## config.mk

```make
export PLATFORM = asap7
export DESIGN_NAME = mem_arbiter
export DESIGN_NICKNAME = d
export VERILOG_FILES = /design/src/rtl/mem_arbiter.sv
export SDC_FILE = /design/constraint.sdc
export NUM_CORES = 1
export LEC_CHECK = 0
export BUFFER_PORTS_ARGS = -buffer_cell BUFx2_ASAP7_75t_R
export CAP_MARGIN = 20
export CORE_ASPECT_RATIO = 1.2
export CORE_MARGIN = 0.75
export CORE_UTILIZATION = 62
export CORNER = TC
export DETAILED_ROUTE_END_ITERATION = 8
export PLACE_DENSITY = 0.88
export SLEW_MARGIN = 20
export SYNTH_ARGS = -nofsm -noshare
export SYNTH_HDL_FRONTEND = slang
export SYNTH_SLANG_ARGS = --single-unit
```

## constraint.sdc

```tcl
# times in ps, capacitances in fF
create_clock -name clk -period 1790 [get_ports clk]
set_clock_uncertainty 15 [all_clocks]
set_input_delay 89.5 -clock clk [delete_from_list [all_inputs] [get_ports clk]]
set_output_delay 89.5 -clock clk [all_outputs]
set_load 10 [all_outputs]
```

## src/rtl/mem_arbiter.sv

```systemverilog
// Byte-wide RAM port sequencer for the instruction fetch (IF) and load/store buffer (LS) requesters.
// Latency: read of N bytes gives done N+1 cycles after the grant edge; write of N bytes gives done N cycles after it.
// Backpressure: requests are held until done, IO stores wait while io_buffer_full=1, and rdy=0 freezes every register.
//
// Ports:
//   clk, reset (async, active-high), rdy (global enable)
//   if_req/if_addr -> if_done/if_data             : 32-bit little-endian fetch
//   ls_req/ls_wr/ls_addr/ls_size/ls_wdata -> ls_done/ls_rdata : 1/2/4-byte load/store
//   flush                                          : aborts an in-flight fetch
//   io_buffer_full                                 : blocks stores to addresses >= IO_BASE
//   mem_wr/mem_a/mem_dout/mem_din                  : byte-wide RAM/IO port (mem_din one cycle after mem_a)
module mem_arbiter #(
    parameter int                    ADDR_WIDTH = 32,
    parameter logic [ADDR_WIDTH-1:0] IO_BASE    = 'h30000
) (
    input  logic                  clk,
    input  logic                  reset,
    input  logic                  rdy,
    input  logic                  if_req,
    input  logic [ADDR_WIDTH-1:0] if_addr,
    output logic                  if_done,
    output logic [31:0]           if_data,
    input  logic                  ls_req,
    input  logic                  ls_wr,
    input  logic [ADDR_WIDTH-1:0] ls_addr,
    input  logic [1:0]            ls_size,
    input  logic [31:0]           ls_wdata,
    output logic                  ls_done,
    output logic [31:0]           ls_rdata,
    input  logic                  flush,
    input  logic                  io_buffer_full,
    output logic                  mem_wr,
    output logic [ADDR_WIDTH-1:0] mem_a,
    output logic [7:0]            mem_dout,
    input  logic [7:0]            mem_din
);

    typedef enum logic [1:0] {IDLE, READ, WRITE} state_t;

    localparam logic OWN_IF = 1'b0;
    localparam logic OWN_LS = 1'b1;

    // Registered state
    state_t                state_q,    state_n;
    logic                  owner_q,    owner_n;
    logic                  last_ls_q,  last_ls_n;
    logic [ADDR_WIDTH-1:0] addr_q,     addr_n;
    logic [2:0]            nb_q,       nb_n;
    logic [2:0]            cnt_q,      cnt_n;
    logic [31:0]           wdata_q,    wdata_n;
    logic [31:0]           rbuf_q,     rbuf_n;
    logic [ADDR_WIDTH-1:0] mem_a_q,    mem_a_n;
    logic [7:0]            mem_dout_q, mem_dout_n;
    logic                  mem_wr_q,   mem_wr_n;
    logic                  if_done_q,  if_done_n;
    logic [31:0]           if_data_q,  if_data_n;
    logic                  ls_done_q,  ls_done_n;
    logic [31:0]           ls_rdata_q, ls_rdata_n;

    // The RAM keeps reading while we are frozen, so the byte that was on
    // mem_din when the freeze began would be overwritten by the time we
    // resume. Keep a copy and use it on the first edge after the freeze.
    logic                  stall_q;
    logic [7:0]            din_sav_q;
    logic [7:0]            din_eff;

    logic [1:0]            lane_rd;
    logic [1:0]            lane_wr;
    logic [31:0]           rbuf_cap;
    logic [7:0]            wbyte_next;
    logic [ADDR_WIDTH-1:0] addr_next;
    logic                  ls_io_blocked;
    logic                  if_elig;
    logic                  ls_elig;
    logic                  grant_ls;
    logic                  grant_if;
    logic [2:0]            ls_nb;

    always_comb begin
        din_eff       = stall_q ? din_sav_q : mem_din;
        // Byte arriving now belongs to the address issued one cycle earlier.
        lane_rd       = cnt_q[1:0] - 2'd1;
        lane_wr       = cnt_q[1:0] + 2'd1;
        rbuf_cap      = rbuf_q | ({24'h0, din_eff} << {lane_rd, 3'b000});
        addr_next     = addr_q + ADDR_WIDTH'(cnt_q + 3'd1);
        case (lane_wr)
            2'd0:    wbyte_next = wdata_q[7:0];
            2'd1:    wbyte_next = wdata_q[15:8];
            2'd2:    wbyte_next = wdata_q[23:16];
            default: wbyte_next = wdata_q[31:24];
        endcase
        case (ls_size)
            2'b00:   ls_nb = 3'd1;
            2'b01:   ls_nb = 3'd2;
            default: ls_nb = 3'd4;
        endcase
        // A requester sees its done pulse in the same cycle it drops req,
        // so a still-high req during done must not start a second access.
        ls_io_blocked = ls_wr && (ls_addr >= IO_BASE) && io_buffer_full;
        if_elig       = if_req && !if_done_q && !flush;
        ls_elig       = ls_req && !ls_done_q && !ls_io_blocked;
        grant_ls      = ls_elig && (!if_elig || !last_ls_q);
        grant_if      = if_elig && !grant_ls;
    end

    always_comb begin
        state_n    = state_q;
        owner_n    = owner_q;
        last_ls_n  = last_ls_q;
        addr_n     = addr_q;
        nb_n       = nb_q;
        cnt_n      = cnt_q;
        wdata_n    = wdata_q;
        rbuf_n     = rbuf_q;
        mem_a_n    = mem_a_q;
        mem_dout_n = mem_dout_q;
        mem_wr_n   = 1'b0;
        if_done_n  = 1'b0;
        if_data_n  = if_data_q;
        ls_done_n  = 1'b0;
        ls_rdata_n = ls_rdata_q;

        case (state_q)
            IDLE: begin
                if (grant_ls) begin
                    owner_n   = OWN_LS;
                    last_ls_n = 1'b1;
                    addr_n    = ls_addr;
                    nb_n      = ls_nb;
                    wdata_n   = ls_wdata;
                    rbuf_n    = 32'h0;
                    cnt_n     = 3'd0;
                    mem_a_n   = ls_addr;
                    if (ls_wr) begin
                        state_n    = WRITE;
                        mem_wr_n   = 1'b1;
                        mem_dout_n = ls_wdata[7:0];
                    end else begin
                        state_n = READ;
                    end
                end else if (grant_if) begin
                    owner_n   = OWN_IF;
                    last_ls_n = 1'b0;
                    addr_n    = if_addr;
                    nb_n      = 3'd4;
                    rbuf_n    = 32'h0;
                    cnt_n     = 3'd0;
                    mem_a_n   = if_addr;
                    state_n   = READ;
                end
            end

            READ: begin
                if (owner_q == OWN_IF && flush) begin
                    // Drop the fetch silently; if_data keeps its old value.
                    state_n = IDLE;
                    cnt_n   = 3'd0;
                end else begin
                    if (cnt_q != 3'd0)
                        rbuf_n = rbuf_cap;
                    if (cnt_q == nb_q) begin
                        state_n = IDLE;
                        cnt_n   = 3'd0;
                        if (owner_q == OWN_IF) begin
                            if_done_n = 1'b1;
                            if_data_n = rbuf_cap;
                        end else begin
                            ls_done_n  = 1'b1;
                            ls_rdata_n = rbuf_cap;
                        end
                    end else begin
                        cnt_n = cnt_q + 3'd1;
                        // Last address stays on mem_a while the final byte returns.
                        if ((cnt_q + 3'd1) < nb_q)
                            mem_a_n = addr_next;
                    end
                end
            end

            WRITE: begin
                if (cnt_q == nb_q - 3'd1) begin
                    state_n   = IDLE;
                    cnt_n     = 3'd0;
                    ls_done_n = 1'b1;
                end else begin
                    cnt_n      = cnt_q + 3'd1;
                    mem_a_n    = addr_next;
                    mem_dout_n = wbyte_next;
                    mem_wr_n   = 1'b1;
                end
            end

            default: begin
                state_n = IDLE;
                cnt_n   = 3'd0;
            end
        endcase
    end

    always_ff @(posedge clk or posedge reset) begin
        if (reset) begin
            state_q    <= IDLE;
            owner_q    <= OWN_IF;
            last_ls_q  <= 1'b0;
            addr_q     <= '0;
            nb_q       <= 3'd0;
            cnt_q      <= 3'd0;
            wdata_q    <= 32'h0;
            rbuf_q     <= 32'h0;
            mem_a_q    <= '0;
            mem_dout_q <= 8'h0;
            mem_wr_q   <= 1'b0;
            if_done_q  <= 1'b0;
            if_data_q  <= 32'h0;
            ls_done_q  <= 1'b0;
            ls_rdata_q <= 32'h0;
            stall_q    <= 1'b0;
            din_sav_q  <= 8'h0;
        end else begin
            stall_q <= !rdy;
            if (!rdy && !stall_q)
                din_sav_q <= mem_din;
            if (rdy) begin
                state_q    <= state_n;
                owner_q    <= owner_n;
                last_ls_q  <= last_ls_n;
                addr_q     <= addr_n;
                nb_q       <= nb_n;
                cnt_q      <= cnt_n;
                wdata_q    <= wdata_n;
                rbuf_q     <= rbuf_n;
                mem_a_q    <= mem_a_n;
                mem_dout_q <= mem_dout_n;
                mem_wr_q   <= mem_wr_n;
                if_done_q  <= if_done_n;
                if_data_q  <= if_data_n;
                ls_done_q  <= ls_done_n;
                ls_rdata_q <= ls_rdata_n;
            end
        end
    end

    assign mem_wr   = mem_wr_q && rdy;
    assign mem_a    = mem_a_q;
    assign mem_dout = mem_dout_q;
    assign if_done  = if_done_q;
    assign if_data  = if_data_q;
    assign ls_done  = ls_done_q;
    assign ls_rdata = ls_rdata_q;

endmodule

```

## asap7_excerpts/config.mk

```make
# Excerpt of asap7/config.mk
# The design's config.mk overrides what is set with ?=.
export DONT_USE_CELLS          = *x1p*_ASAP7* *xp*_ASAP7*
export DONT_USE_CELLS          += SDF* ICG*
export IO_PLACER_H             ?= M4
export IO_PLACER_V             ?= M5
export MIN_ROUTING_LAYER       ?= M2
export MIN_CLK_ROUTING_LAYER   ?= M4
export MAX_ROUTING_LAYER       ?= M7
```

## asap7_excerpts/tech.lef

```lef
# Excerpt of asap7/lef/asap7_tech_1x_201209.lef
LAYER M2
  TYPE ROUTING ;
  DIRECTION HORIZONTAL ;
  WIDTH 0.018 ;
  PITCH 0.045 0.036 ;
END M2
LAYER M3
  TYPE ROUTING ;
  DIRECTION VERTICAL ;
  PITCH 0.036 ;
  WIDTH 0.018 ;
END M3
LAYER M4
  TYPE ROUTING ;
  DIRECTION HORIZONTAL ;
  PITCH 0.048 ;
  WIDTH 0.024 ;
END M4
LAYER M5
  TYPE ROUTING ;
  DIRECTION VERTICAL ;
  PITCH 0.048 ;
  WIDTH 0.024 ;
END M5
LAYER M6
  TYPE ROUTING ;
  DIRECTION HORIZONTAL ;
  PITCH 0.064 ;
  WIDTH 0.032 ;
END M6
LAYER M7
  TYPE ROUTING ;
  DIRECTION VERTICAL ;
  PITCH 0.064 ;
  WIDTH 0.032 ;
  TYPE ROUTING ;
  DIRECTION VERTICAL ;
END M7
# Excerpt of asap7/lef/asap7sc7p5t_28_R_1x_220121a.lef
SITE asap7sc7p5t
  CLASS CORE ;
  SIZE 0.054 BY 0.270 ;
END asap7sc7p5t
```

## asap7_excerpts/setRC.tcl

```tcl
# Excerpt of asap7/setRC.tcl
# kohm/um and fF/um, for estimates until the routed wires are extracted.
set_layer_rc -layer M2 -resistance 4.62311E-02 -capacitance 1.84542E-01
set_layer_rc -layer M3 -resistance 3.63251E-02 -capacitance 1.53955E-01
set_layer_rc -layer M4 -resistance 2.03083E-02 -capacitance 1.89434E-01
set_layer_rc -layer M5 -resistance 1.93005E-02 -capacitance 1.71593E-01
set_layer_rc -layer M6 -resistance 1.18619E-02 -capacitance 1.76146E-01
set_layer_rc -layer M7 -resistance 1.25311E-02 -capacitance 1.47030E-01
set_wire_rc -signal -resistance 3.23151E-02 -capacitance 1.73323E-01
set_wire_rc -clock -resistance 5.13971E-02 -capacitance 1.44549E-01
```

## asap7_excerpts/cells.lib

```liberty
/* Excerpt of the cell library that the flow read, with its values unchanged. It holds, for a
   selection of cell families, the type with the most total area after synthesis of the first run.
   Some cells of the worst setup path after layout of the first run are included. Some of that
   path's arcs have their delay table, in full. Of an arc's conditions, only those that set its
   delay on the path are kept. Further tables are examples, with their first few index points only.
   All files have the units and conditions of the first. Everything else is left out. */
/* asap7/lib/NLDM/asap7sc7p5t_AO_RVT_TT_nldm_211120.lib.gz */
library (asap7sc7p5t_AO_RVT_TT_nldm_211120) {
  delay_model : table_lookup;
  capacitive_load_unit (1,ff);
  leakage_power_unit : "1pW";
  time_unit : "1ps";
  voltage_unit : "1V";
  nom_temperature : 25;
  nom_voltage : 0.7;
  operating_conditions (PVT_0P7V_25C) {
    process : 1;
    temperature : 25;
    voltage : 0.7;
  }
  lu_table_template (delay_template_7x7_x1) {
    variable_1 : input_net_transition;
    variable_2 : total_output_net_capacitance;
  }
  cell (AO21x1_ASAP7_75t_R) {
    area : 0.08748;
    leakage_power () {
      value : 121.333;
    }
    pin (Y) {
      direction : output;
      function : "(A1 * A2) + (B)";
    }
    pin (A1) {
      direction : input;
      capacitance : 0.556025;
    }
    pin (A2) {
      direction : input;
      capacitance : 0.57002;
    }
    pin (B) {
      direction : input;
      capacitance : 0.570737;
    }
  }
  cell (AOI221x1_ASAP7_75t_R) {
    area : 0.20412;
    pin (Y) {
      direction : output;
      function : "(!A1 * !B1 * !C) + (!A1 * !B2 * !C) + (!A2 * !B1 * !C) + (!A2 * !B2 * !C)";
      timing () {
        related_pin : "C";
        timing_sense : negative_unate;
        timing_type : combinational;
        when : "(A1 * !A2 * B1 * !B2)";
        cell_fall (delay_template_7x7_x1) {
          index_1 ("5, 10, 20, 40, 80, 160, 320");
          index_2 ("0.72, 1.44, 2.88, 5.76, 11.52, 23.04, 46.08");
          values ( \
            "10.0843, 13.8616, 21.1885, 35.474, 63.5277, 119.494, 231.369", \
            "11.7023, 15.6095, 22.888, 37.2235, 65.2128, 121.203, 233.099", \
            "15.0035, 18.9365, 26.2954, 40.6007, 68.7772, 124.693, 236.468", \
            "19.8569, 25.0892, 33.3513, 47.5374, 75.7644, 131.77, 243.426", \
            "26.7446, 33.8096, 44.9848, 62.0081, 90.3277, 146.04, 256.929", \
            "36.8691, 45.8891, 60.9719, 83.9675, 118.439, 175.481, 286.707", \
            "51.3041, 63.4693, 83.0374, 114.255, 161.469, 231.773, 344.936" \
          );
        }
      }
    }
    pin (A1) {
      direction : input;
      capacitance : 0.882277;
    }
    pin (A2) {
      direction : input;
      capacitance : 0.835462;
    }
    pin (B1) {
      direction : input;
      capacitance : 0.88196;
    }
    pin (B2) {
      direction : input;
      capacitance : 0.841105;
    }
    pin (C) {
      direction : input;
      capacitance : 0.869254;
    }
  }
}
/* asap7/lib/NLDM/asap7sc7p5t_OA_RVT_TT_nldm_211120.lib.gz */
library (asap7sc7p5t_OA_RVT_TT_nldm_211120) {
  power_lut_template (power_template_7x7_x1) {
    variable_1 : input_transition_time;
    variable_2 : total_output_net_capacitance;
  }
  cell (OA21x2_ASAP7_75t_R) {
    area : 0.10206;
    leakage_power () {
      value : 177.822;
    }
    pin (Y) {
      direction : output;
      function : "(A1 * B) + (A2 * B)";
      internal_power () {
        related_pin : "B";
        when : "(!A1 * A2)";
        rise_power (power_template_7x7_x1) {
          index_1 ("5, 10, 20");
          index_2 ("1.44, 2.88");
          values ( \
            "0.171632, 0.179926", \
            "0.167973, 0.176017", \
            "0.163838, 0.167562" \
          );
        }
      }
    }
    pin (A1) {
      direction : input;
      capacitance : 0.554684;
    }
    pin (A2) {
      direction : input;
      capacitance : 0.584891;
    }
    pin (B) {
      direction : input;
      capacitance : 0.572654;
    }
  }
}
/* asap7/lib/NLDM/asap7sc7p5t_SEQ_RVT_TT_nldm_220123.lib */
library (asap7sc7p5t_SEQ_RVT_TT_nldm_220123) {
  lu_table_template (delay_template_7x7) {
    variable_1 : input_net_transition;
    variable_2 : total_output_net_capacitance;
  }
  power_lut_template (passive_power_template_7x1) {
    variable_1 : input_transition_time;
  }
  cell (DFFASRHQNx1_ASAP7_75t_R) {
    area : 0.37908;
    leakage_power () {
      value : 288.555;
    }
    pin (QN) {
      direction : output;
      function : "IQN";
      timing () {
        related_pin : "CLK";
        timing_sense : non_unate;
        timing_type : rising_edge;
        cell_rise (delay_template_7x7) {
          index_1 ("5, 10, 20, 40, 80, 160, 320");
          index_2 ("0.72, 1.44, 2.88, 5.76, 11.52, 23.04, 46.08");
          values ( \
            "51.286, 56.4726, 65.0016, 79.1087, 103.387, 149.391, 240.437", \
            "53.0107, 58.1956, 66.7304, 80.8384, 105.117, 151.12, 242.151", \
            "56.3661, 61.5683, 70.0939, 84.197, 108.496, 154.343, 245.679", \
            "61.9452, 67.1315, 75.668, 89.7751, 114.05, 160.054, 251.087", \
            "69.8395, 75.034, 83.5705, 97.6775, 121.97, 167.944, 259.157", \
            "80.5917, 85.7686, 94.3048, 108.414, 132.658, 178.637, 269.669", \
            "94.6007, 99.7828, 108.309, 122.414, 146.703, 192.672, 283.54" \
          );
        }
      }
    }
    pin (CLK) {
      direction : input;
      capacitance : 0.462899;
      internal_power () {
        when : "(!D * !RESETN * !SETN * !QN)";
        rise_power (passive_power_template_7x1) {
          index_1 ("5, 10");
          values ( \
            "0.267014, 0.264108" \
          );
        }
      }
    }
    pin (D) {
      direction : input;
      capacitance : 0.561679;
    }
    pin (RESETN) {
      direction : input;
      capacitance : 0.73979;
    }
    pin (SETN) {
      direction : input;
      capacitance : 1.07945;
    }
    ff (IQN,IQNN) {
      clear : "!SETN";
      clocked_on : "CLK";
      next_state : "!D";
      preset : "!RESETN";
    }
  }
}
/* asap7/lib/NLDM/asap7sc7p5t_SIMPLE_RVT_TT_nldm_211120.lib.gz */
library (asap7sc7p5t_SIMPLE_RVT_TT_nldm_211120) {
  cell (NAND2x1_ASAP7_75t_R) {
    area : 0.08748;
    leakage_power () {
      value : 91.2355;
    }
    pin (Y) {
      direction : output;
      function : "(!A) + (!B)";
    }
    pin (A) {
      direction : input;
      capacitance : 0.990183;
    }
    pin (B) {
      direction : input;
      capacitance : 0.990331;
    }
  }
}
```

The excerpt's cells in the synthesized netlist of the first run
cells by type
  library cell      number  area of all instances (um2)
  DFFASRHQNx1       221     83.777
  OA21x2            230     23.474
  NAND2x1           200     17.496
  AO21x1            71      6.211
  AOI221x1          2       0.408
  other types (31)  504     43.623
  all cells         1228    174.989

Worst setup path after layout of the first run, arc by arc
With extracted wires. A load is pins plus wire; the timer also models wire resistance, so a delay can differ from the table's value at that load.

launch
  path kind = reg-to-reg
  clock arrival at the launching flip-flop = 98.8 ps

arcs
  library cell  pins       edges         input wire delay (ps)  input transition (ps)  fanout  load (fF)  arc delay (ps)
  DFFASRHQNx1   CLK -> QN  rise -> rise  0.0                    15.7                   21      18.68      134.4
  INVx1         A -> Y     rise -> fall  3.7                    180.9                  14      11.41      94.8
  NAND2x1       A -> Y     fall -> rise  2.4                    117.1                  1       0.87       35.7
  AND4x1        C -> Y     rise -> rise  0.1                    35.4                   4       3.04       46.3
  AO221x1       C -> Y     rise -> rise  0.1                    35.2                   1       0.64       26.8
  AO221x2       B1 -> Y    rise -> rise  0.1                    13.4                   1       0.76       28.7
  BUFx3         A -> Y     rise -> rise  0.0                    12.3                   64      60.14      84.9
  AOI221x1      C -> Y     rise -> fall  22.9                   210.4                  1       1.35       50.1
  AOI21x1       B -> Y     fall -> rise  0.2                    57.1                   1       0.74       21.7

end of the path
  arrival time = 651.7 ps
  required time = 1846.8 ps
  path slack = 1195.1 ps

==> flow_metrics.tcl, run 1 <==
set metrics [dict create \
    layout_common_cells "BUFx2 (266), OA21x2 (230), DFFASRHQNx1 (221), TIEHIx1 (221), NAND2x1 (200)" \
    vias_per_cell 7.05 \
    combPwrFrac_pct 52.9 \
    diodes 0 \
    drtAntennaViolNets 0 \
    gp_congestion 0.566 \
    internal_power_uw 536 \
    fillers 1341 \
    worst-setup-path-type "flop to flop" \
    grt_overflow 0 \
    initial_utilization_pct 63.3 \
    r2r_end "mem_a[16]" \
    dieWidth_microns 16.8 \
    dieArea_sq_um 335 \
    setup.worst_path.start_class "flop" \
    endpoint_kind "flop" \
    grt_usage_pct 13.1 \
    switchingPower_uw 394 \
    yosysSeqAreaShare_pct 47.9 \
    wl_per_cell_microns 2.02 \
    synth_cells 1228 \
    finalCriticalPeriod_ps 595 \
    crit_start "cnt_q[1]" \
    rows 67 \
    crit_end "mem_a[16]" \
    ys_ff_latch 221 \
    postCtsSetupBuffers 0 \
    r2r_start "cnt_q[1]" \
    clkSlewWorstSetupHoldPaths_ps 16 \
    seqPwrFrac_pct 32.6 \
    worst_pin_slew_ps 243 \
    drt-total-wl_microns 3710 \
    synth_area_sq_um 175 \
    swShare_pct 42.4 \
    wl_m4_microns 455 \
    post_cts_resize_count 0 \
    power_frac_clock_pct 14.5 \
    core_sq_um 276 \
    clock_path_buffers 3 \
    grt_first_pass_wirelength_microns 5820 \
    rsz0062_at_grt "false" \
    outcome "completed" \
    drc 0 \
    rr_worst_depth 8 \
    dp_cells 1740 \
    dr.pass1.iters 4 \
    ios 221 \
    fin_cells 1833 \
    cp_data_arrival_time_ps 652 \
    dp_hpwl_microns 2570 \
    hold_buffers 37 \
    fin_ws_ps 1195 \
    whs_ps 5.41 \
    vias 12900 \
    hold_path.class "input port to flop" \
    yosysWarnings 1 \
    post-route-period-util_pct 33.2 \
    max_slew_margin_pct 24.1 \
    wl_m2_microns 1230 \
    grt_max_degree 121 \
    peakVddDrop_mv 1.69 \
    setup_violations 0 \
    p_leak_nw 155 \
    drive_gt1_share_pct 39.8 \
    layout_commonest_cell "BUFx2" \
    cts_made_buffers 27 \
    fp.dieH_microns 19.9 \
    power.density_mw_per_mm2 4390 \
    critical_path_required_ps 1847 \
    tns_ps 0 \
    max_freq_ghz 1.68 \
    async_flop_share_pct 100 \
    area_growth_pct 21.1 \
    cts_tree "built" \
    cts.sinks 221 \
    cts_root_buffer "BUFx4" \
    drtIter0Drc 258 \
    synth_ff_type "DFFASRHQNx1" \
    finalHoldViolCount 0 \
    dp_slack_ps 1228 \
    worstSkewPairLatency_ps 99 \
    critical_path.max_fanout 64 \
    port_buffers 220 \
    final_nets 1794 \
    h-tree-depth 1 \
    r2r_slack_ps 1195 \
    wl_m3_microns 1880 \
    slew_viol_final 0 \
    syn_avg_cell_area_sq_um 0.142 \
    synth_cell_types 36 \
    cap_violations 0 \
    grt_pass1_vias 11900 \
]
## cells in the mapped netlist (5+ instances only)
cell type,n,share of area (%)
AND2x2,63,3.1
AND3x1,16,0.80
AO21x1,71,3.5
AO221x1,5,0.42
AO32x1,5,0.33
AOI21x1,6,0.40
BUFx2,56,2.3
BUFx3,9,0.45
DFFASRHQNx1,221,48
INVx1,138,3.4
NAND2x1,200,10
NOR2x1,38,1.9
OA211x2,8,0.53
OA21x2,230,13
OA222x2,8,0.80
OAI21x1,52,3.5
OR2x2,15,0.75
OR3x1,21,1.0
OR4x1,15,0.87
XNOR2x2,11,1.0
XOR2x2,9,0.82
## power by group through the flow
stage	registers, mW	logic (mW)	clock network, mW
after floorplan	0.295	0.431	0
after global placement	0.304	0.479	0
after detailed placement	0.305	0.484	0
after CTS	0.302	0.488	0.135
after global routing	0.307	0.509	0.140
final	0.303	0.492	0.135
## per-stage QoR
step / power, mW / util (%) / instance area (sq um)
4_1_cts: 0.925 / 76.1 / 210
3_5_place_dp: 0.789 / 72.3 / 200
6_report: 0.930 / 76.7 / 212
5_1_grt: 0.956 / 76.7 / 212
2_1_floorplan: 0.726 / - / 185
3_3_place_gp: 0.783 / 72.3 / 200
## cell families after synthesis
group           count (synthesis)  synth area share [%]
fa+ha+maj                       1                 0.117
xor+xnor                       20                  1.83
flops                         221                  47.9
other cells                     1                0.0250
simple gates                  379                  19.3
compound gates                396                  24.1
buf+inv                       210                  6.72
## critical path: stages, from the launching register on
cell and delay [ps]:
DFFASRHQNx1 134, INVx1 95, NAND2x1 36, AND4x1 46
AO221x1 27, AO221x2 29, BUFx3 85, AOI221x1 50
AOI21x1 22
## area by class of cell
type / count / area [sq um] / area share (%)
Clock inverter: 1 / 0.0729 / 0.0344
Tap cell: 134 / 3.91 / 1.84
Multi-Input combinational cell: 796 / 79.4 / 37.5
Inverter: 139 / 6.14 / 2.90
Sequential cell: 221 / 83.8 / 39.5
Timing Repair Buffer: 273 / 21.2 / 9.99
Clock buffer: 48 / 7.77 / 3.67
Tie cell: 221 / 9.67 / 4.56
## layer usage
layer  up-vias  GRT usage [%]
M6           0              0
M1        4718              -
M7           -              0
M5           2           2.87
M4         160           2.74
M2        7056           30.8
M3         987           27.8
## how the worst min path moves through the flow
stage	slack, ps	startpoint	endpoint	cells after the start
global route	-0.07	ls_size[1]	nb_q[2]	3
floorplan	41	mem_wr_q	mem_wr_q	1
detailed placement	43	mem_wr_q	mem_wr_q	1
finish	5	ls_size[1]	nb_q[2]	3
CTS	0.03	mem_din[0]	din_sav_q[0]	2
global placement	43	mem_wr_q	mem_wr_q	1
## state kept, by name, summed over array words and instances (netlist names)
name	cells
addr_q	32
ls_done	1
mem_a	32
if_data	32
wdata_q	32
din_sav_q	8
stall_q	1
last_ls_q	1
if_done	1
state_q	2
rbuf_q	32
mem_wr_q	1
mem_dout	8
nb_q	3
cnt_q	3
ls_rdata	32
Note: power is estimated with default switching activity, not from simulation.
==> inputs of run 2 (changes only) <==
--- a/config.mk
+++ b/config.mk
@@ -9,10 +9,10 @@
 export CAP_MARGIN = 20
 export CORE_ASPECT_RATIO = 1.2
 export CORE_MARGIN = 0.75
-export CORE_UTILIZATION = 62
+export CORE_UTILIZATION = 58
 export CORNER = TC
 export DETAILED_ROUTE_END_ITERATION = 8
-export PLACE_DENSITY = 0.88
+export PLACE_DENSITY = 0.84
 export SLEW_MARGIN = 20
 export SYNTH_ARGS = -nofsm -noshare
 export SYNTH_HDL_FRONTEND = slang
==> constraint.sdc (replaced) <==
# times in ps, capacitances in fF
create_clock -name clk -period 580 [get_ports clk]
set_clock_uncertainty 15 [all_clocks]
set_input_delay 29 -clock clk [delete_from_list [all_inputs] [get_ports clk]]
set_output_delay 29 -clock clk [all_outputs]
set_load 10 [all_outputs]
==> run 2 against run 1 <==
Worst hold slack got worse by 3.9 ps. First-iteration DRC count grew 5.0%. Combinational power grew to 3.3 times the previous value. Clock power rose to 2.7 times the previous value. Non-clock buffer count is 292 higher. Sequential share of layout area is 3.4 points lower. Global-route usage is 0.88 points higher. Critical path depth grew 1. Critical path type unchanged.
==> flow_metrics.tcl, run 2 (synthesis results as in run 1) <==
set metrics [dict create \
    diodes 0 \
    cp_data_arrival_time_ps 525 \
    h-tree-depth 1 \
    grt_overflow 0 \
    post-route-period-util_pct 79.6 \
    dieArea_sq_um 356 \
    ios 221 \
    drtAntennaViolNets 0 \
    grt_usage_pct 14.0 \
    worstSkewPairLatency_ps 100 \
    finalHoldViolCount 0 \
    dp_hpwl_microns 2620 \
    drt-total-wl_microns 4150 \
    cts_tree "built" \
    port_buffers 220 \
    seqPwrFrac_pct 31.6 \
    max_freq_ghz 2.17 \
    final_nets 2084 \
    swShare_pct 42.6 \
    whs_ps 1.53 \
    internal_power_mw 1.68 \
    wl_per_cell_microns 1.95 \
    power_frac_clock_pct 12.5 \
    drive_gt1_share_pct 48.5 \
    power.density_mw_per_mm2 12700 \
    setup_violations 0 \
    area_growth_pct 32.4 \
    drtIter0Drc 271 \
    worst-setup-path-type "flop to flop" \
    layout_commonest_cell "BUFx2" \
    drc 0 \
    grt_first_pass_wirelength_microns 6700 \
    tns_ps 0 \
    hold_path.class "input port to asynchronous set/reset pin" \
    critical_path_required_ps 644 \
    vias_per_cell 6.74 \
    outcome "completed" \
    dp_cells 1750 \
    grt_max_degree 111 \
    worst_pin_slew_ps 243 \
    combPwrFrac_pct 56.0 \
    endpoint_kind "flop" \
    worst_path_most_repeated_cell "OA21x2" \
    worstPathCellList "BUFx3 > OR2x2 > NOR3x1 > OA21x2 > OR3x1 > AO221x2 > BUFx6f > NAND2x1 > OA21x2" \
    cap_violations 0 \
    rsz0062_at_grt "false" \
    initial_utilization_pct 58.5 \
    p_leak_nw 174 \
    finalCriticalPeriod_ps 462 \
    peakVddDrop_mv 5.42 \
    vias 14300 \
    cts_root_buffer "BUFx4" \
    cts.sinks 221 \
    wl_m2_microns 1280 \
    clock_path_buffers 3 \
    layout_common_cells "BUFx2 (556), OA21x2 (230), DFFASRHQNx1 (221), TIEHIx1 (221), NAND2x1 (200)" \
    wl_m3_microns 2250 \
    slowest_stage "DFFASRHQNx1" \
    dieWidth_microns 17.4 \
    slew_viol_final 0 \
    cts_made_buffers 25 \
    wl_m4_microns 488 \
    setup.worst_path.start_class "flop" \
    grt_pass1_vias 13700 \
    gp_congestion 0.567 \
    critical_path.max_fanout 54 \
    clkSlewWorstSetupHoldPaths_ps 16 \
    core_sq_um 299 \
    slowest_delay_ps 61 \
    final_util_pct 77.5 \
    dr.pass1.iters 4 \
    rows 70 \
    fin_cells 2126 \
    switchingPower_mw 1.25 \
    max_slew_margin_pct 24.0 \
    fp.dieH_microns 20.5 \
]
[run 2: changes by cell type in the layout (fill, tap and decap cells not counted)]
cell,delta
BUFx10,-4
BUFx12,-1
BUFx12f,-1
BUFx2,+290
BUFx24,-2
BUFx3,-2
BUFx6f,+5
BUFx8,-2
INVx3,+2
INVx4,-1
INVx5,+1
INVx6,+2
[run 2: through the flow]
step / power [mW] / area, sq um / setup slack (ps)
global route: 3.02 / 232 / 110
detailed placement: 2.44 / 201 / 134
finish: 2.94 / 232 / 118
CTS: 2.92 / 232 / 129
global placement: 2.42 / 201 / 141
floorplan: 2.24 / 185 / 200
[run 2: critical path, delay by kind of cell, from the launching register on]
kind	cells	cell delay [ps]
AO/OA/AOI/OAI	3	113
buffers and inverters	2	92
AND/OR/NAND/NOR	4	140
flip-flops	1	61
[run 2: layer usage]
layer / share of wire (%) / vias up / GRT usage, %
M6: 0 / 0 / 0
M7: 0 / - / 0
M5: 3.1 / 0 / 3.03
M4: 12 / 169 / 2.63
M1: - / 5295 / -
M2: 31 / 7781 / 31.1
M3: 54 / 1094 / 31.3
[run 2: power groups by stage]
stage | registers, mW | clock network [mW] | logic [mW]
final | 0.927 | 0.366 | 1.64
after global routing | 0.939 | 0.382 | 1.70
after CTS | 0.923 | 0.368 | 1.63
after detailed placement | 0.932 | 0 | 1.51
after global placement | 0.930 | 0 | 1.49
after floorplan | 0.908 | 0 | 1.33
[run 2: final timing paths]
kind,slack [ps],from,depth (start not counted),endpoint
min in group clk,4,flush,5,cnt_q[1]
worst max register to register,118,cnt_q[1],9,mem_a[12]
worst min-delay path,2,reset,6,cnt_q[2]
worst min register to register,43,mem_wr_q,1,mem_wr_q
max in group asynchronous,427,reset,7,stall_q
worst max-delay path,118,cnt_q[1],9,mem_a[12]
[run 2: area by class of cell]
type / instances / area, sq um
tie cells: 221 / 9.67
inverters: 139 / 6.17
clock buffers: 39 / 6.15
well taps: 140 / 4.08
repair buffers: 565 / 41.9
fillers: 1411 / 67.4
multi-input cells: 796 / 79.4
flip-flops and latches: 221 / 83.8
clock inverters: 5 / 0.437
[run 2: timing repair]
action | CTS | global route
hold buffers | 330 | 2
hold endpoints to repair | 331 | 2
setup buffers | 0 | 0
==> inputs of run 3 (changes only) <==
--- a/config.mk
+++ b/config.mk
@@ -5,14 +5,15 @@
 export SDC_FILE = /design/constraint.sdc
 export NUM_CORES = 1
 export LEC_CHECK = 0
+export ABC_AREA = 1
 export BUFFER_PORTS_ARGS = -buffer_cell BUFx2_ASAP7_75t_R
 export CAP_MARGIN = 20
 export CORE_ASPECT_RATIO = 1.2
 export CORE_MARGIN = 0.75
-export CORE_UTILIZATION = 58
+export CORE_UTILIZATION = 53
 export CORNER = TC
 export DETAILED_ROUTE_END_ITERATION = 8
-export PLACE_DENSITY = 0.84
+export PLACE_DENSITY = 0.8
 export SLEW_MARGIN = 20
 export SYNTH_ARGS = -nofsm -noshare
 export SYNTH_HDL_FRONTEND = slang
==> constraint.sdc (replaced) <==
# times in ps, capacitances in fF
create_clock -name clk -period 410 [get_ports clk]
set_clock_uncertainty 15 [all_clocks]
set_input_delay 20.5 -clock clk [delete_from_list [all_inputs] [get_ports clk]]
set_output_delay 20.5 -clock clk [all_outputs]
set_load 10 [all_outputs]
==> run 3 against run 2 <==
Final area is 14% higher. Total power is 51% higher. Die area is 18% higher.
==> flow_metrics.tcl, run 3 <==
set metrics [dict create \
    yosysWarnings 1 \
    finalCriticalPeriod_ps 410 \
    synth_area_sq_um 191 \
    setup_violations 0 \
    cts.sinks 221 \
    outcome "completed" \
    grt_overflow 0 \
    fin_cells 2503 \
    drtAntennaViolNets 0 \
    tns_ps 0 \
    max_freq_ghz 2.44 \
    post-route-period-util_pct 99.9 \
    whs_ps 3.08 \
    fp.dieH_microns 22.3 \
    async_flop_share_pct 100 \
    port_buffers 220 \
    layout_common_cells "BUFx2 (721), DFFASRHQNx1 (221), TIEHIx1 (221)" \
    ios 221 \
    drive_gt1_share_pct 39.0 \
    p_leak_nw 186 \
    synth_area_leaders "DFFASRHQNx1 (44%), NOR2x1 (8.7%), AO21x1 (7.5%)" \
    clock_path_buffers 3 \
    cp_data_arrival_time_ps 474 \
    grt_first_pass_wirelength_microns 7740 \
    design_area_sq_um 263 \
    drtIter0Drc 407 \
    cap_violations 0 \
    swShare_pct 48.9 \
    initial_utilization_pct 53.8 \
    slowest_stage "DFFASRHQNx1" \
    dieArea_sq_um 421 \
    grt_pass1_vias 15400 \
    syn_avg_cell_area_sq_um 0.136 \
    hold_depth 8 \
    combPwrFrac_pct 59.6 \
    worst-path-buf-inv 4 \
    rr_worst_depth 12 \
    core_sq_um 356 \
    slowest_delay_ps 63 \
    grt_usage_pct 13.9 \
    seqPwrFrac_pct 28.6 \
    drt-total-wl_microns 5240 \
    ys_ff_latch 221 \
    finalHoldViolCount 0 \
    worstPathCellList "BUFx6f > NOR2x2 > XOR2x2 > INVx1 > NAND2x1 > NAND2x1 > NOR2x1 > NOR2x2 > BUFx3 > INVx4 > AOI21x1 > AOI21x1" \
    synth_cell_types 31 \
    worst_pin_slew_ps 234 \
    setup.worst_path.start_class "flop" \
    synth_top_area_share_pct 43.8 \
    dp_hpwl_microns 3080 \
    area_growth_pct 37.4 \
    r2r_slack_ps 0.2 \
    cts_root_buffer "BUFx4" \
    internal_power_mw 2.26 \
    dp_slack_ps 11.9 \
    cp.depth 12 \
    vias 16700 \
    critical_path.max_fanout 25 \
    hold_path.class "input port to flop" \
    h-tree-depth 1 \
    power_frac_clock_pct 11.8 \
    placed_cell_area_sq_um 220 \
    synth_area_leader_cell "DFFASRHQNx1" \
    max_slew_margin_pct 26.9 \
    endpoint_kind "flop" \
    vias_per_cell 6.67 \
    clkSlewWorstSetupHoldPaths_ps 15 \
    rows 76 \
    slew_viol_final 0 \
    worst-setup-path-type "flop to flop" \
    fin_ws_ps 0.216 \
    switchingPower_mw 2.17 \
    synth_cells 1407 \
    grt_max_degree 77 \
    wl_per_cell_microns 2.09 \
    dp_cells 1965 \
    diodes 0 \
    synth.most_common_cell "DFFASRHQNx1" \
    synth_ff_type "DFFASRHQNx1" \
    yosys-top-cells-count "DFFASRHQNx1 (221), INVx1 (212), NOR2x1 (190)" \
    cts_made_buffers 27 \
    cts_tree "built" \
    layout_commonest_cell "BUFx2" \
    critical_path_required_ps 474 \
    peakVddDrop_mv 5.41 \
    power.density_mw_per_mm2 16800 \
    drc 0 \
    dr.pass1.iters 4 \
    dieWidth_microns 18.8 \
    gp_congestion 0.560 \
    crit_family "buffers and inverters" \
    final_nets 2452 \
    yosysSeqAreaShare_pct 43.8 \
    worstSkewPairLatency_ps 101 \
]
-- run 3: logic make-up (layout without fill, tap and decap cells) --
family	Yosys count	after routing	synth area share [%]
xor gates and xnor gates	11	11	0.922
DFF	221	221	43.8
adders and majority gates	1	1	0.107
and+or+nand+nor	440	440	22.6
AOI/OAI and AO/OA	440	440	24.4
other	1	221	0.0229
buffers and inverters	293	1017	8.11
-- run 3: what timing repair did --
| item | 4_1_cts | 5_1_grt |
|---|---|---|
| endpoints found under the setup margin | 0 | 18 |
| endpoints found under the hold margin | 320 | 55 |
| gates resized for setup | 0 | 1 |
| hold buffers | 402 | 92 |
| setup buffers | 0 | 1 |
-- run 3: final timing paths --
path                                     to   startpoint
max in group asynchronous        if_data[3]        reset
worst min-delay path              mem_a[12]  if_addr[12]
worst min register to register  mem_dout[3]  mem_dout[3]
min in group asynchronous        rbuf_q[17]        reset
worst max register to register     mem_a[7]     cnt_q[1]
worst max-delay path               mem_a[7]     cnt_q[1]
-- run 3: final cells by class --
cell class / instances / area (sq um)
Timing Repair Buffer: 758 / 56.7
Multi-Input combinational cell: 892 / 92.1
Tie cell: 221 / 9.67
Tap cell: 152 / 4.43
Fill cell: 1570 / 92.7
Clock inverter: 1 / 0.321
Clock buffer: 42 / 6.42
Sequential cell: 221 / 83.8
Inverter: 216 / 9.62
-- run 3: power groups by stage --
stage | clock, mW | combinational [mW] | sequential (mW)
after floorplan | 0 | 2.01 | 1.24
after global placement | 0 | 2.33 | 1.27
after detailed placement | 0 | 2.35 | 1.27
after CTS | 0.518 | 2.57 | 1.26
after global routing | 0.544 | 2.73 | 1.28
final | 0.522 | 2.64 | 1.27
-- run 3: stage by stage --
step,utilization [%],power (mW)
2_1_floorplan,-,3.25
4_1_cts,72.0,4.34
3_3_place_gp,61.9,3.60
5_1_grt,73.9,4.55
6_report,73.9,4.43
3_5_place_dp,61.9,3.63
-- run 3: layer usage --
| metal | vias to the layer above | track usage (%) | wire, microns |
|---|---|---|---|
| M1 | 6132 | - | - |
| M3 | 1331 | 32.1 | 2890 |
| M2 | 8984 | 28.3 | 1500 |
| M5 | 2 | 3.77 | 275 |
| M6 | 2 | 0 | 0 |
| M7 | - | 0 | 0 |
| M4 | 249 | 3.03 | 570 |
-- run 3: tightest hold or removal path, stage by stage --
cell and delay [ps]:
BUFx2 15, BUFx2 17, BUFx2 17, NAND2x1 12, OAI21x1 8, BUFx2 20, AOI21x1 13, AOI21x1 9
